### src/rtl/toggle_hs_pkg.sv
// Shared definitions for the two-phase (toggle) handshake receiver and transmitter.
package toggle_hs_pkg;

   localparam int TOGGLE_HS_DATA_W = 8;

   typedef enum logic {
      IDLE = 1'b0,
      PEND = 1'b1
   } hs_state_e;

   // Pointer width for a power-of-two FIFO depth; never narrower than one bit.
   function automatic int ptr_w(input int depth);
      return (depth > 1) ? $clog2(depth) : 1;
   endfunction

endpackage

### src/rtl/toggle_handshake_rx_if.sv
// Bundle of the toggle request side and the valid/ready stream side of the receiver.
// master: the sender plus downstream consumer; slave: the receiver itself.
interface toggle_handshake_rx_if
   import toggle_hs_pkg::*;
#(
   parameter int DATA_W = TOGGLE_HS_DATA_W,
   parameter int DEPTH  = 4
) ();

   logic                       req_t;
   logic [DATA_W-1:0]          data_in;
   logic                       ack_t;
   logic [DATA_W-1:0]          data_out;
   logic                       valid;
   logic                       ready;
   logic [$clog2(DEPTH+1)-1:0] count;
   logic                       proto_err;

   modport master (
      output req_t, data_in, ready,
      input  ack_t, data_out, valid, count, proto_err
   );

   modport slave (
      input  req_t, data_in, ready,
      output ack_t, data_out, valid, count, proto_err
   );

endinterface

### src/rtl/toggle_edge_detect.sv
// Turns a level toggle into a one-cycle pulse (inverse of a T flip-flop).
// Macro TOGGLE_RX_SYNC_EN: insert a two-flop synchronizer ahead of the decode
// for a toggle coming from another clock domain.
module toggle_edge_detect (
   input  logic clk,
   input  logic rst,
   input  logic tog,
   output logic edge_pulse
);

   logic tog_s;
   logic prev_reg;

`ifdef TOGGLE_RX_SYNC_EN
   logic [1:0] sync_reg;

   // Two-flop synchronizer; cleared so a post-reset level of 1 still decodes as a toggle.
   always_ff @(posedge clk) begin
      if (rst) sync_reg <= 2'b00;
      else     sync_reg <= {sync_reg[0], tog};
   end

   assign tog_s = sync_reg[1];
`else
   assign tog_s = tog;
`endif

   // Previous sampled level of the toggle.
   always_ff @(posedge clk) begin
      if (rst) prev_reg <= 1'b0;
      else     prev_reg <= tog_s;
   end

   assign edge_pulse = tog_s ^ prev_reg;

endmodule

### src/rtl/toggle_handshake_rx.sv
// Receiving end of the toggle handshake: decodes req_t toggles, stores words in a
// small FIFO, returns a toggle on ack_t per accepted word and streams the words out.
// Macro TOGGLE_RX_SYNC_EN (in toggle_edge_detect): synchronize req_t before decode.
module toggle_handshake_rx
   import toggle_hs_pkg::*;
#(
   parameter int DATA_W = TOGGLE_HS_DATA_W,
   parameter int DEPTH  = 4
) (
   input logic                  clk,
   input logic                  rst,
   toggle_handshake_rx_if.slave bus
);

   localparam int PW = ptr_w(DEPTH);
   localparam int CW = $clog2(DEPTH + 1);
   localparam logic [CW-1:0] FULL_COUNT = CW'(DEPTH);

   logic [DATA_W-1:0] mem [DEPTH];
   logic [PW-1:0]     wr_ptr_reg;
   logic [PW-1:0]     rd_ptr_reg;
   logic [CW-1:0]     count_reg;
   logic [DATA_W-1:0] hold_reg;
   logic              ack_reg;
   logic              err_reg;
   hs_state_e         state_reg;
   hs_state_e         state_next;

   logic              req_edge;
   logic              pop;
   logic              can_push;
   logic              push;
   logic              hold_load;
   logic              err_set;
   logic [DATA_W-1:0] push_data;

   toggle_edge_detect u_req_edge (
      .clk        (clk),
      .rst        (rst),
      .tog        (bus.req_t),
      .edge_pulse (req_edge)
   );

   // A full FIFO may still take a word in a cycle where the head leaves.
   assign pop      = (count_reg != '0) && bus.ready;
   assign can_push = (count_reg != FULL_COUNT) || pop;

   // State register.
   always_ff @(posedge clk) begin
      if (rst) state_reg <= IDLE;
      else     state_reg <= state_next;
   end

   // Next state: park in PEND while a word waits for FIFO space.
   always_comb begin
      state_next = state_reg;
      case (state_reg)
         IDLE:    if (req_edge && !can_push) state_next = PEND;
         PEND:    if (can_push)              state_next = IDLE;
         default: state_next = IDLE;
      endcase
   end

   // FSM outputs: which word gets written, whether to park it, and protocol errors.
   always_comb begin
      push      = 1'b0;
      hold_load = 1'b0;
      err_set   = 1'b0;
      push_data = bus.data_in;
      case (state_reg)
         IDLE: begin
            if (req_edge) begin
               if (can_push) push      = 1'b1;
               else          hold_load = 1'b1;
            end
         end
         PEND: begin
            push_data = hold_reg;
            if (can_push) push    = 1'b1;
            // A new toggle before the pending word is acked is dropped.
            if (req_edge) err_set = 1'b1;
         end
         default: ;
      endcase
   end

   // Parked word while the FIFO is full.
   always_ff @(posedge clk) begin
      if (hold_load) hold_reg <= bus.data_in;
   end

   // FIFO storage write port.
   always_ff @(posedge clk) begin
      if (push) mem[wr_ptr_reg] <= push_data;
   end

   // Pointers and occupancy; pointers wrap naturally at the power-of-two depth.
   always_ff @(posedge clk) begin
      if (rst) begin
         wr_ptr_reg <= '0;
         rd_ptr_reg <= '0;
         count_reg  <= '0;
      end else begin
         if (push) wr_ptr_reg <= wr_ptr_reg + PW'(1);
         if (pop)  rd_ptr_reg <= rd_ptr_reg + PW'(1);
         case ({push, pop})
            2'b10:   count_reg <= count_reg + CW'(1);
            2'b01:   count_reg <= count_reg - CW'(1);
            default: count_reg <= count_reg;
         endcase
      end
   end

   // Acknowledge toggle flips once per accepted word; protocol error is sticky.
   always_ff @(posedge clk) begin
      if (rst) begin
         ack_reg <= 1'b0;
         err_reg <= 1'b0;
      end else begin
         ack_reg <= ack_reg ^ push;
         if (err_set) err_reg <= 1'b1;
      end
   end

   assign bus.ack_t     = ack_reg;
   assign bus.data_out  = mem[rd_ptr_reg];
   assign bus.valid     = (count_reg != '0);
   assign bus.count     = count_reg;
   assign bus.proto_err = err_reg;

endmodule

### src/flat_wrapper.sv
// flat-port wrapper written by rule: the top's interface ports become plain ports
module toggle_handshake_rx_flat import toggle_hs_pkg::*;
#(
   parameter int DATA_W = TOGGLE_HS_DATA_W,
   parameter int DEPTH  = 4
)
  (clk, rst, bus_req_t, bus_data_in, bus_ready, bus_ack_t, bus_data_out, bus_valid, bus_count, bus_proto_err);
  toggle_handshake_rx_if #(.DATA_W(DATA_W), .DEPTH(DEPTH)) bus_i ();
  input logic clk;
  input logic rst;
  input wire logic [$bits(bus_i.req_t)-1:0] bus_req_t;
  input wire logic [$bits(bus_i.data_in)-1:0] bus_data_in;
  input wire logic [$bits(bus_i.ready)-1:0] bus_ready;
  output wire logic [$bits(bus_i.ack_t)-1:0] bus_ack_t;
  output wire logic [$bits(bus_i.data_out)-1:0] bus_data_out;
  output wire logic [$bits(bus_i.valid)-1:0] bus_valid;
  output wire logic [$bits(bus_i.count)-1:0] bus_count;
  output wire logic [$bits(bus_i.proto_err)-1:0] bus_proto_err;
  assign bus_i.req_t = bus_req_t;
  assign bus_i.data_in = bus_data_in;
  assign bus_i.ready = bus_ready;
  assign bus_ack_t = bus_i.ack_t;
  assign bus_data_out = bus_i.data_out;
  assign bus_valid = bus_i.valid;
  assign bus_count = bus_i.count;
  assign bus_proto_err = bus_i.proto_err;
  toggle_handshake_rx #(.DATA_W(DATA_W), .DEPTH(DEPTH)) u_core (.clk(clk), .rst(rst), .bus(bus_i));
endmodule
### config.mk
export PLATFORM = asap7
export DESIGN_NAME = toggle_handshake_rx_flat
export DESIGN_NICKNAME = d
export VERILOG_FILES = /design/src/rtl/toggle_hs_pkg.sv /design/src/rtl/toggle_handshake_rx_if.sv /design/src/rtl/toggle_edge_detect.sv /design/src/rtl/toggle_handshake_rx.sv /design/src/flat_wrapper.sv
export SDC_FILE = /design/constraint.sdc
export NUM_CORES = 1
export LEC_CHECK = 0
export BUFFER_PORTS_ARGS = -buffer_cell BUFx2_ASAP7_75t_R
export CORE_MARGIN = 2.5
export CORE_UTILIZATION = 55
export CORNER = BC
export CTS_CLUSTER_SIZE = 14
export DETAILED_ROUTE_END_ITERATION = 7
export GPL_TIMING_DRIVEN = 1
export PLACE_DENSITY_LB_ADDON = 0.12
export SLEW_MARGIN = 5
export SYNTH_ARGS = -nofsm -noshare
export SYNTH_HDL_FRONTEND = slang
export SYNTH_SLANG_ARGS = --single-unit
### constraint.sdc
# times in ps, capacitances in fF
create_clock -name clk -period 240 [get_ports clk]
set_input_delay 24 -clock clk [delete_from_list [all_inputs] [get_ports clk]]
set_output_delay 24 -clock clk [all_outputs]
set_load 5 [all_outputs]
Word-level counts from Yosys, hierarchy flattened. Memories as Yosys holds them, arrays and structs flattened. A register that Yosys moved wholly into a read port is not among the register bits. Index checks and enable logic that the tools add are counted. Widths: inputs -> output; s select.

Eq/ne operators: 3. Add/subtract/negate cells: 4. Bitwise logic cells: 3. Reductions and logical operators: 6. Multiplexer cells: 16.

Operators with widths (number): $mux 1 (10); $mux 8 (1); $pmux 3 s2 (1); $add 2x1->2 const B (2); $mux 2 (2); $pmux 1 s2 (2); $add 3x1->3 const B (1); $ne 3x3->1 const B (1); $reduce_bool 3->1 (1); $sub 3x1->3 const B (1); $eq 2x1->1 const B (1); $eq 2x2->1 const B (1); $logic_and 1x1->1 (2); $reduce_bool 2->1 (1); $xor 1x1->1 (2); $logic_not 1->1 (1); $logic_or 1x1->1 (1); $not 1->1 (1).

Register bits: 19. Bits of input ports: 12. Word-level logic and storage cells: 41. Bits in writable memories: 32. Memories kept: 1. Output and inout bits: 14.

Memories: u_core.mem (words 4, bits a word 8, rd ports 1, clocked after Yosys merged registers in 1, write ports 1, line toggle_handshake_rx.sv:19) `logic [DATA_W-1:0] mem [DEPTH];`.

Logic depth before layout (Yosys ltp). Gate-level depths: netlist of the first run.

Depth after elaboration: 8. Depth in mapped cells: 7. Depth with buffers taken out: 4.

Modules after synthesis. From an unflattened synthesis of the first run, not the netlist that was laid out.

Cells, all modules: 281. Area, all modules: 36.960 µm².

By module, submodules not included: toggle_handshake_rx (times used 1, sequential area each 15.163 µm², cells each 277, area each 36.348 µm²); toggle_edge_detect (times used 1, sequential area each 0.292 µm², cells each 4, area each 0.612 µm²).

Least setup slack after synthesis of the first run. Ideal clock, no wire load.

Path type: register to register. Start: register u_core.count_reg[2], in the netlist u_core.bus.count[2]. End: register u_core.wr_ptr_reg[1]. Required time: 224.8 ps. Buffers on the path: 1. Cell stages (with the launch flop): 6. Path slack: 68.5 ps. Period minus slack after synthesis: 171.5 ps. Library setup time: 15.2 ps. Arrival: 156.3 ps. Cells stage by stage: DFFHQNx1 INVx2 AND4x2 OR4x2 BUFx6f AND3x2.

Cells in the longest elaborated chain, start to end: 6. Elaborated cells on any way between the ends: 7. Classes of those cells: 1 x eq/ne; 3 x mux; 3 x reduce/logical.

RTL lines: start: declaration (line toggle_handshake_rx.sv:22) `logic [CW-1:0] count_reg;`; start signal: assignment (line toggle_handshake_rx.sv:107) `2'b10: count_reg <= count_reg + CW'(1);`; start signal: assignment (line toggle_handshake_rx.sv:108) `2'b01: count_reg <= count_reg - CW'(1);`; start signal: assignment (line toggle_handshake_rx.sv:109) `default: count_reg <= count_reg;`; $reduce_bool 3->1 (line toggle_handshake_rx.sv:45) `assign pop = (count_reg != '0) && bus.ready;`; $logic_and 1x1->1 (line toggle_handshake_rx.sv:45); $logic_or 1x1->1 (*) (line toggle_handshake_rx.sv:46) `assign can_push = (count_reg != FULL_COUNT) || pop;`; $mux 1 (*) (line toggle_handshake_rx.sv:73, toggle_handshake_rx.sv:79); $mux 1 (line toggle_handshake_rx.sv:72) `if (req_edge) begin`; $pmux 1 s2 (*) (line toggle_handshake_rx.sv:70) `case (state_reg)`; end signal: assignment (line toggle_handshake_rx.sv:104) `if (push) wr_ptr_reg <= wr_ptr_reg + PW'(1);`; end: declaration (line toggle_handshake_rx.sv:20) `logic [PW-1:0] wr_ptr_reg;`.

Every way passes the cells marked *; elsewhere a longest branch is shown, timed or not. A chain may end at the register's enable or synchronous reset.

==> results of run 1 <==
==> cell type report <==
| class | instances | area share |
|---|---|---|
| multi-input cells | 188 | 0.4585 |
| flip-flops and latches | 53 | 0.3633 |
| repair buffers | 42 | 0.07505 |
| well taps | 60 | 0.04112 |
| inverters | 37 | 0.03975 |
| clock buffers | 8 | 0.02228 |
==> synthesized netlist by cell type (9+ instances only) <==
master	number	area, um2
INVx1	33	1.443
AOI21x1	32	3.732
NAND2x1	19	1.662
NOR2x1	9	0.7873
OA211x2	9	1.050
AND4x1	38	3.878
AND3x1	11	0.9623
OA21x2	9	0.9185
DFFHQNx1	53	15.45
AND2x2	9	0.7873
AO21x1	27	2.362
==> metrics by stage <==
stage | power, W | hold WS [ps] | instance area, um2 | setup WS, ps
after floorplan | 0.0007919 | 20.01 | 38.91 | 68.45
after global placement | 0.0008344 | 36.07 | 40.72 | 57.75
after detailed placement | 0.0008383 | 36.29 | 40.72 | 55.52
after CTS | 0.001028 | 0.2275 | 41.96 | 16.45
after global routing | 0.001058 | 5.274 | 42.54 | 5.512
final | 0.001026 | 6.506 | 42.54 | 11.98
==> worst max path at each step <==
stage / start / end
detailed placement: u_core.bus.count[1] / u_core.bus.count[0]
global placement: u_core.bus.count[0] / u_core.bus.count[0]
global route: register / bus_data_out[1]
floorplan: u_core.bus.count[2] / u_core.wr_ptr_reg[1]
finish: register / bus_data_out[1]
CTS: register / bus_data_out[0]
==> layout by cell type (no fill, tap or decap) <==
cell type and n:
OAI21x1 1, BUFx24 1, AND2x2 9, XNOR2x2 1, AND3x1 11, AO31x2 1
DFFHQNx1 53, AO22x1 1, BUFx3 4, OR5x1 1, INVx3 1, AO21x1 27
AND4x2 1, OR3x1 3, BUFx2 44, XOR2x2 1, NAND2x1 19, AND4x1 38
AND5x2 1, NOR2x1 9, INVx1 33, AND2x4 1, OR4x2 1, OA211x2 9
NOR3x1 3, INVx2 3, OR4x1 5, OA21x2 9, XNOR2x1 1, NAND3x1 1
AND3x2 1, OR2x2 1, BUFx6f 1, AOI21x1 32
==> cell families (layout without fill, tap and decap cells) <==
group	after synthesis	in the layout	synth area share
AOI/OAI and AO/OA	80	80	0.2196
DFF	53	53	0.3972
buffers and inverters	59	87	0.1015
and+or+nand+nor	105	105	0.2690
xor gates and xnor gates	3	3	0.01274
==> power by group through the flow <==
stage | logic, W | registers [W] | clock network [W]
2_1_floorplan | 0.000240 | 0.000552 | 0
3_3_place_gp | 0.000273 | 0.000561 | 0
3_5_place_dp | 0.000276 | 0.000563 | 0
4_1_cts | 0.000277 | 0.000548 | 0.000202
5_1_grt | 0.000292 | 0.000554 | 0.000212
6_report | 0.000277 | 0.000548 | 0.000201
==> per-layer routing <==
| layer | wire [um] | part of all wire | up-vias |
|---|---|---|---|
| M1 | - | - | 1099 |
| M2 | 285 | 0.41 | 1368 |
| M3 | 322 | 0.47 | 108 |
| M4 | 65 | 0.095 | 20 |
| M5 | 13 | 0.019 | 0 |
| M6 | 0 | 0 | 0 |
| M7 | 0 | 0 | - |
==> worst max-delay path: cells and delay by family (launching register included) <==
family	cells	cell delay (ps)
buffers and inverters	2	53
DFF	1	40
and+or+nand+nor	1	9
AOI/OAI and AO/OA	2	44
==> timing repair <==
item	in CTS	in global routing
endpoints found under the hold margin	4	8
endpoints found under the setup margin	0	0
hold buffers	4	8
==> flow_metrics.env, run 1 <==
export IMPL_outcome="finished clean"
export IMPL_hold_viol_final=0
export IMPL_antenna_cells=0
export IMPL_synth_seq_cells=53
export IMPL_syn_to_final_growth_pct=9.329
export IMPL_dp_cells=368
export IMPL_layoutNonFillerInstCount=388
export IMPL_cts_max_level=2
export IMPL_grt_pass1_wl_mm=1.091
export IMPL_via_per_inst=6.688
export IMPL_clk_latency_ps=43
export IMPL_rsz0062_at_grt="false"
export IMPL_p_int_w=0.0007014
export IMPL_largest_reg_flops=32
export IMPL_swShare=0.3160
export IMPL_period_share=0.9501
export IMPL_m4_usage=0.02319
export IMPL_maxSlewViolCount=0
export IMPL_die_h_um=13.41
export IMPL_hp_class="primary input to register"
export IMPL_start_util=0.5740
export IMPL_netSwitchingPower_w=0.0003241
export IMPL_place_hpwl_um=484.1
export IMPL_tightestPinTransition_ps=81.32
export IMPL_maxCapViolCount=0
export IMPL_syn_avg_cell_area_um2=0.1297
export IMPL_synthDistinctLibCells=34
export IMPL_gp_congestion=0.5225
export IMPL_final_nets=339
export IMPL_avgRoutedWirePerCell_um=1.771
export IMPL_synth_area_um2=38.91
export IMPL_portBuffers=25
export IMPL_finClkSkew_ps=4.538
export IMPL_grt_overflow_total=0
export IMPL_first_global_vias=2226
export IMPL_combPwrFrac=0.270
export IMPL_p_leak_nw=25.45
export IMPL_worstSetupStartpointType="register"
export IMPL_multi_input_area_um2=19.51
export IMPL_fp_dieW_um=13.41
export IMPL_crit_path_top_delay_cell="DFFHQNx1"
export IMPL_peakVddDrop_mv=4.838
export IMPL_cts_setup_buffers=0
export IMPL_coreArea_um2=67.80
export IMPL_r2r_start="u_core.bus.count[1]"
export IMPL_drcViolationCount=0
export IMPL_yosysSeqAreaShare=0.3972
export IMPL_final_layout_size_suffix_gt1_frac=0.2744
export IMPL_min_delay_start="bus_req_t"
export IMPL_seq_area_um2=15.45
export IMPL_setup_viol=0
export IMPL_cts_path_max_buffers=2
export IMPL_grt_max_degree=38
export IMPL_drtIter0Drc=123
export IMPL_worstPathRequired_ps=216
export IMPL_first_pass_iters=4
export IMPL_r2r_end="u_core.mem[1][2]"
export IMPL_routed_wl_um=687
export IMPL_cp_max_fo=32
export IMPL_setup_tns_ps=0
export IMPL_synthFlopType="DFFHQNx1"
export IMPL_end_kind="output port"
export IMPL_path_clk_slew_ps=34
export IMPL_antenna_left=0
export IMPL_cts_tree="built"
export IMPL_ctsResizeCount=0
export IMPL_grt_util_m3=0.08208
export IMPL_clockPowerShare=0.196
export IMPL_cp_cell_sequence="BUFx3, NAND2x1, OA211x2, AO21x1, BUFx2"
export IMPL_rows=30
export IMPL_synth_fp_nets=312
export IMPL_clock_root_buffer="BUFx2"
export IMPL_cp_arrival_ps=204
export IMPL_hold_end="u_core.u_req_edge.prev_reg"
export IMPL_yosysWarnings=1
export IMPL_r2r_slack_ps=51
export IMPL_async_reset_ff_frac=0
export IMPL_ios=26
export IMPL_grt_busiest_layer="M2"
export IMPL_synth_cells=300
export IMPL_grtUsagem2=0.1090
export IMPL_p_seq_frac=0.534
export IMPL_clock_sinks=53
export IMPL_dr_total_vias=2595
export IMPL_nFillCells=360
export IMPL_fin_crit_ps=228.0
export IMPL_cts_inserted_buffers=5
export IMPL_worstHoldPathCells=3
export IMPL_grtUsageTotal=0.04626
export IMPL_maxClockFrequency_mhz=4386
export IMPL_path_class="register to output port"
export IMPL_ff2ff_path_depth=5
export IMPL_final_util=0.6275
export IMPL_slowest_delay_ps=40
export IMPL_relSlewSlack=0.7459
export IMPL_die_area_um2=179.9
export IMPL_p_per_area_nw_per_um2=24100
(Power assumes the default switching activity.)
==> inputs of run 2 (changes only) <==
--- a/config.mk
+++ b/config.mk
@@ -9,6 +9,7 @@
 export CORE_MARGIN = 2.5
 export CORE_UTILIZATION = 55
 export CORNER = BC
+export CTS_BUF_LIST = BUFx4_ASAP7_75t_R BUFx8_ASAP7_75t_R
 export CTS_CLUSTER_SIZE = 14
 export DETAILED_ROUTE_END_ITERATION = 7
 export GPL_TIMING_DRIVEN = 1
==> run 2 against run 1 <==
Effect of this change: final area fell by 1.2%; critical endpoint is now bus_data_out[7]; maximum frequency up 0.83%; power down 2.5%; highest routed layer unchanged; clock power decreased by 11%; setup slack improved by 1.9 ps; via count shrank 0.46%.
==> flow_metrics.env, run 2 (same netlist as run 1, synthesis figures left out) <==
export IMPL_outcome="finished clean"
export IMPL_grt_pass1_wl_mm=1.092
export IMPL_end_kind="output port"
export IMPL_maxSlewViolCount=0
export IMPL_die_h_um=13.41
export IMPL_maxClockFrequency_mhz=4422
export IMPL_via_per_inst=6.744
export IMPL_routed_wl_m3_um=315
export IMPL_crit_cells=5
export IMPL_cts_tree="built"
export IMPL_start_util=0.5740
export IMPL_routed_wl_um=675
export IMPL_maxCapViolCount=0
export IMPL_drtIter0Drc=116
export IMPL_rows=30
export IMPL_place_hpwl_um=484.1
export IMPL_clock_root_buffer="BUFx4"
export IMPL_wl_m2_um=282
export IMPL_worstSetupStartpointType="register"
export IMPL_final_layout_size_suffix_gt1_frac=0.2632
export IMPL_peakVddDrop_mv=5.163
export IMPL_antenna_left=0
export IMPL_ios=26
export IMPL_r2r_end="u_core.mem[1][2]"
export IMPL_cts_max_level=2
export IMPL_path_class="register to output port"
export IMPL_dp_cells=368
export IMPL_clk_latency_ps=44
export IMPL_grt_overflow_total=0
export IMPL_worstPathRequired_ps=216
export IMPL_largest_reg_flops=32
export IMPL_path_clk_slew_ps=21
export IMPL_setup_tns_ps=0
export IMPL_p_leak_nw=25.06
export IMPL_fin_crit_ps=226.1
export IMPL_fp_dieW_um=13.41
export IMPL_finClkSkew_ps=2.553
export IMPL_coreArea_um2=67.80
export IMPL_cp_max_fo=32
export IMPL_avgRoutedWirePerCell_um=1.762
export IMPL_cts_path_max_buffers=2
export IMPL_timing_critical_path_to="bus_data_out[7]"
export IMPL_syn_to_final_growth_pct=8.018
export IMPL_r2r_start="u_core.bus.count[1]"
export IMPL_relSlewSlack=0.7472
export IMPL_cp_arrival_ps=202
export IMPL_first_global_vias=2216
export IMPL_cp_cell_sequence="BUFx3, NAND2x1, OA211x2, AO21x1, BUFx2"
export IMPL_clock_sinks=53
export IMPL_final_common_cell="DFFHQNx1"
export IMPL_hold_viol_final=0
export IMPL_grtUsageTotal=0.04599
export IMPL_setup_viol=0
export IMPL_portBuffers=25
export IMPL_layoutNonFillerInstCount=383
export IMPL_cts_inserted_buffers=5
export IMPL_min_delay_start="bus_data_in[5]"
export IMPL_tightestPinTransition_ps=80.90
export IMPL_layout_common_cells="DFFHQNx1 (53), AND4x1 (38), INVx1 (33), AOI21x1 (32), BUFx2 (32)"
export IMPL_hp_class="primary input to register"
export IMPL_critPathBufInv=2
export IMPL_wl_m4_um=65
export IMPL_dpl_cell_area_um2=40.72
export IMPL_fin_area_um2=42.03
export IMPL_p_per_area_nw_per_um2=23800
export IMPL_r2r_slack_ps=55
export IMPL_crit_path_top_delay_cell="DFFHQNx1"
export IMPL_rsz0062_at_grt="false"
export IMPL_die_area_um2=179.9
export IMPL_antenna_cells=0
export IMPL_dr_total_vias=2583
export IMPL_slowest_delay_ps=38
export IMPL_drcViolationCount=0
export IMPL_gp_congestion=0.5225
export IMPL_critPathTopFamily="buffers and inverters"
export IMPL_grt_max_degree=38
export IMPL_ff2ff_path_depth=5
export IMPL_first_pass_iters=2
export IMPL_period_share=0.9423
export IMPL_final_nets=334
-- run 2: worst min-delay path: stages --
cell    delay (ps)
BUFx2           11
AND3x1          11
AO21x1          12
-- run 2: how the worst min path moves through the flow --
stage                         endpoint  slack [ps]  depth (start not counted)
detailed placement    u_core.mem[3][1]          36                          1
floorplan                     register          20                          1
global placement      u_core.mem[3][7]          36                          1
global route        u_core.hold_reg[2]         0.1                          3
CTS                 u_core.hold_reg[3]         0.7                          3
finish              u_core.hold_reg[5]           2                          3
-- run 2: power by group --
part / internal, W / switching [W]
sequential: 0.000474 / 0.0000733
combinational: 0.000131 / 0.000144
clock: 0.0000727 / 0.000105
total: 0.000677 / 0.000323
-- run 2: metrics by stage --
step / setup WS (ps) / hold WS, ps / utilization / power (W)
after CTS: 18.20 / 0.6735 / 0.6168 / 0.001005
after floorplan: 68.45 / 20.01 / - / 0.0007919
after detailed placement: 55.52 / 36.29 / 0.6006 / 0.0008383
after global placement: 57.75 / 36.07 / 0.6006 / 0.0008344
after global routing: 8.500 / 0.1111 / 0.6200 / 0.001034
final: 13.85 / 1.505 / 0.6200 / 0.001000
-- run 2: what timing repair did --
action / 4_1_cts / 5_1_grt
hold endpoints to repair: 4 / 3
hold buffers: 4 / 3
setup buffers: 0 / 0
resized for setup: 0 / 0
-- run 2: final cells by class --
cell class | instances | area (um2)
inverter | 37 | 1.691
fill | 361 | 25.76
clock buffer | 7 | 0.7144
sequential | 53 | 15.45
clock inverter | 1 | 0.08748
timing repair buffer | 37 | 2.829
tap | 60 | 1.750
multi-input combinational | 188 | 19.51
-- run 2: layer usage --
| layer | global-route usage | share of wire |
|---|---|---|
| M7 | 0 | 0 |
| M6 | 0 | 0 |
| M5 | 0.01035 | 0.018 |
| M4 | 0.02253 | 0.096 |
| M3 | 0.08192 | 0.47 |
| M2 | 0.1096 | 0.42 |
==> inputs of run 3 (changes only) <==
--- a/config.mk
+++ b/config.mk
@@ -5,13 +5,14 @@
 export SDC_FILE = /design/constraint.sdc
 export NUM_CORES = 1
 export LEC_CHECK = 0
-export BUFFER_PORTS_ARGS = -buffer_cell BUFx2_ASAP7_75t_R
+export ABC_AREA = 1
 export CORE_MARGIN = 2.5
 export CORE_UTILIZATION = 55
 export CORNER = BC
 export CTS_BUF_LIST = BUFx4_ASAP7_75t_R BUFx8_ASAP7_75t_R
 export CTS_CLUSTER_SIZE = 14
 export DETAILED_ROUTE_END_ITERATION = 7
+export DONT_BUFFER_PORTS = 1
 export GPL_TIMING_DRIVEN = 1
 export PLACE_DENSITY_LB_ADDON = 0.12
 export SLEW_MARGIN = 5
==> run 3 against run 2 <==
Effect of this change: die area shrank 5.1%; sequential cell count is the same; critical path depth shrank 1; synthesized cell count shrank 11%; combinational power grew 140%; sequential power grew 24%; sequential share of layout area grew 2.2 points; via count shrank 11%; first-iteration DRC count shrank 7.8%; final cell count shrank 8.6%; critical endpoint is now bus_data_out[2]; highest routed layer unchanged.
==> flow_metrics.env, run 3 <==
export IMPL_p_seq_frac=0.440
export IMPL_first_pass_iters=3
export IMPL_synth_cells=267
export IMPL_grt_max_degree=19
export IMPL_routed_wl_um=616
export IMPL_clock_sinks=53
export IMPL_clk_latency_ps=43
export IMPL_largest_reg_flops=32
export IMPL_critPathTopFamily="flip-flops"
export IMPL_hp_class="primary input to register"
export IMPL_synthFlopType="DFFHQNx1"
export IMPL_cts_max_level=2
export IMPL_start_util=0.5718
export IMPL_final_layout_size_suffix_gt1_frac=0.2260
export IMPL_fp_dieW_um=13.07
export IMPL_antenna_left=0
export IMPL_gp_congestion=0.5434
export IMPL_synth_fp_nets=279
export IMPL_cts_path_max_buffers=2
export IMPL_crit_path_top_delay_cell="DFFHQNx1"
export IMPL_avgRoutedWirePerCell_um=1.760
export IMPL_cpMostUsedCell="AO21x1"
export IMPL_ctsResizeCount=0
export IMPL_synth_area_um2=35.78
export IMPL_yosys_area_top_type="DFFHQNx1"
export IMPL_tightestPinTransition_ps=104.5
export IMPL_synth_seq_cells=53
export IMPL_final_nets=303
export IMPL_coreArea_um2=62.58
export IMPL_clock_root_buffer="BUFx4"
export IMPL_syn_to_final_growth_pct=10.88
export IMPL_grt_overflow_total=0
export IMPL_relSlewSlack=0.6736
export IMPL_cp_cell_sequence="INVx1, AO21x1, AO21x1, NAND2x1"
export IMPL_ios=26
export IMPL_dp_cells=320
export IMPL_layout_common_cells="AO21x1 (76), DFFHQNx1 (53), OAI21x1 (35), NAND2x1 (25), BUFx2 (22)"
export IMPL_fin_ws_ps=14.76
export IMPL_place_hpwl_um=450.9
export IMPL_hold_viol_final=0
export IMPL_synthTopCellsByCount="AO21x1 (76), DFFHQNx1 (53), OAI21x1 (35)"
export IMPL_drtIter0Drc=107
export IMPL_portBuffers=0
export IMPL_netSwitchingPower_w=0.0005664
export IMPL_peakVddDrop_mv=6.094
export IMPL_grt_pass1_wl_mm=1.023
export IMPL_path_clk_slew_ps=22
export IMPL_maxCapViolCount=0
export IMPL_p_per_area_nw_per_um2=38740
export IMPL_clockPowerShare=0.125
export IMPL_yosysWarnings=1
export IMPL_async_reset_ff_frac=0
export IMPL_p_leak_nw=22.56
export IMPL_setup_tns_ps=0
export IMPL_final_common_cell="AO21x1"
export IMPL_syn_avg_cell_area_um2=0.1340
export IMPL_setup_viol=0
export IMPL_drcViolationCount=0
export IMPL_path_class="register to output port"
export IMPL_ys_top_cells_by_area="DFFHQNx1 (43%), AO21x1 (19%), OAI21x1 (11%), NAND2x1 (6.1%), NOR2x1 (3.9%)"
export IMPL_yosysSeqAreaShare=0.4319
export IMPL_maxSlewViolCount=0
export IMPL_period_share=0.9385
export IMPL_finClkSkew_ps=2.657
export IMPL_swShare=0.3685
export IMPL_worstPathRequired_ps=216
export IMPL_p_int_w=0.0009706
export IMPL_rsz0062_at_grt="false"
export IMPL_via_per_inst=6.577
export IMPL_die_h_um=13.07
export IMPL_maxClockFrequency_mhz=4440
export IMPL_outcome="finished clean"
export IMPL_synth_top_area_frac=0.4319
export IMPL_nFillCells=357
export IMPL_synthDistinctLibCells=22
export IMPL_combPwrFrac=0.435
export IMPL_critPathBufInv=1
export IMPL_cts_inserted_buffers=5
export IMPL_grtUsageTotal=0.04607
export IMPL_cp_arrival_ps=201
export IMPL_worstSetupStartpointType="register"
export IMPL_cts_tree="built"
export IMPL_slowest_delay_ps=61
export IMPL_fin_crit_ps=225.2
export IMPL_cp_max_fo=9
export IMPL_die_area_um2=170.7
export IMPL_end_kind="output port"
export IMPL_rows=29
export IMPL_layoutNonFillerInstCount=350
export IMPL_place_worst_setup_slack_ps=39.50
export IMPL_antenna_cells=0
export IMPL_dr_total_vias=2302
export IMPL_first_global_vias=2157
export IMPL_synth_most_common_cell="AO21x1"
==> run 3: repair_timing <==
item | in CTS | in global routing
hold endpoints to repair | 18 | 0
hold buffers | 22 | 0
setup buffers | 0 | 0
==> run 3: layer usage <==
| metal | up-vias | track usage | routed length [um] |
|---|---|---|---|
| M7 | - | 0 | 0 |
| M6 | 0 | 0 | 0 |
| M5 | 0 | 0.01209 | 20 |
| M4 | 19 | 0.01921 | 63 |
| M3 | 101 | 0.08216 | 268 |
| M2 | 1231 | 0.1109 | 264 |
| M1 | 951 | - | - |
==> run 3: path summary, 6_finish.rpt <==
check	start	to	cells after the start	slack, ps
worst min-delay path	bus_data_in[6]	u_core.mem[1][6]	3	2
worst min register to register	u_core.mem[3][3]	u_core.mem[3][3]	2	43
worst max-delay path	register	bus_data_out[2]	4	15
worst max register to register	u_core.bus.count[2]	u_core.mem[0][6]	6	35
==> run 3: kinds of logic (layout without fill, tap and decap cells) <==
group | count (synthesis) | count (layout) | synth area share
AOI/OAI and AO/OA | 124 | 124 | 0.3378
and+or+nand+nor | 60 | 60 | 0.1683
DFF | 53 | 53 | 0.4319
buffers and inverters | 26 | 51 | 0.04360
xor gates and xnor gates | 4 | 4 | 0.01834
==> run 3: stage by stage <==
stage / power [W] / hold slack [ps] / area (um2) / util
floorplan: 0.001280 / 18.73 / 35.78 / -
global placement: 0.001329 / 19.47 / 37.15 / 0.5937
detailed placement: 0.001330 / 19.71 / 37.15 / 0.5937
CTS: 0.001544 / 1.445 / 39.67 / 0.6340
global route: 0.001591 / 1.414 / 39.67 / 0.6340
finish: 0.001537 / 2.098 / 39.67 / 0.6340
==> run 3: tightest hold or removal path: stages <==
cell and delay, ps:
NOR2x1 5, AO21x1 20, OAI21x1 9
==> run 3: power by group through the flow <==
stage	logic (W)	clock network, W	registers (W)
global placement	0.000638	0	0.000691
finish	0.000668	0.000192	0.000676
detailed placement	0.000639	0	0.000691
CTS	0.000674	0.000194	0.000676
floorplan	0.000603	0	0.000677
global route	0.000702	0.000204	0.000685
==> run 3: final cells by class <==
type	count	area, um2	share of cell area
repair buffers	29	2.216	0.05586
clock buffers	7	0.8602	0.02168
flip-flops and latches	53	15.45	0.3896
well taps	58	1.691	0.04263
inverters	14	0.6269	0.01580
multi-input cells	188	18.76	0.4730
clock inverters	1	0.05832	0.001470
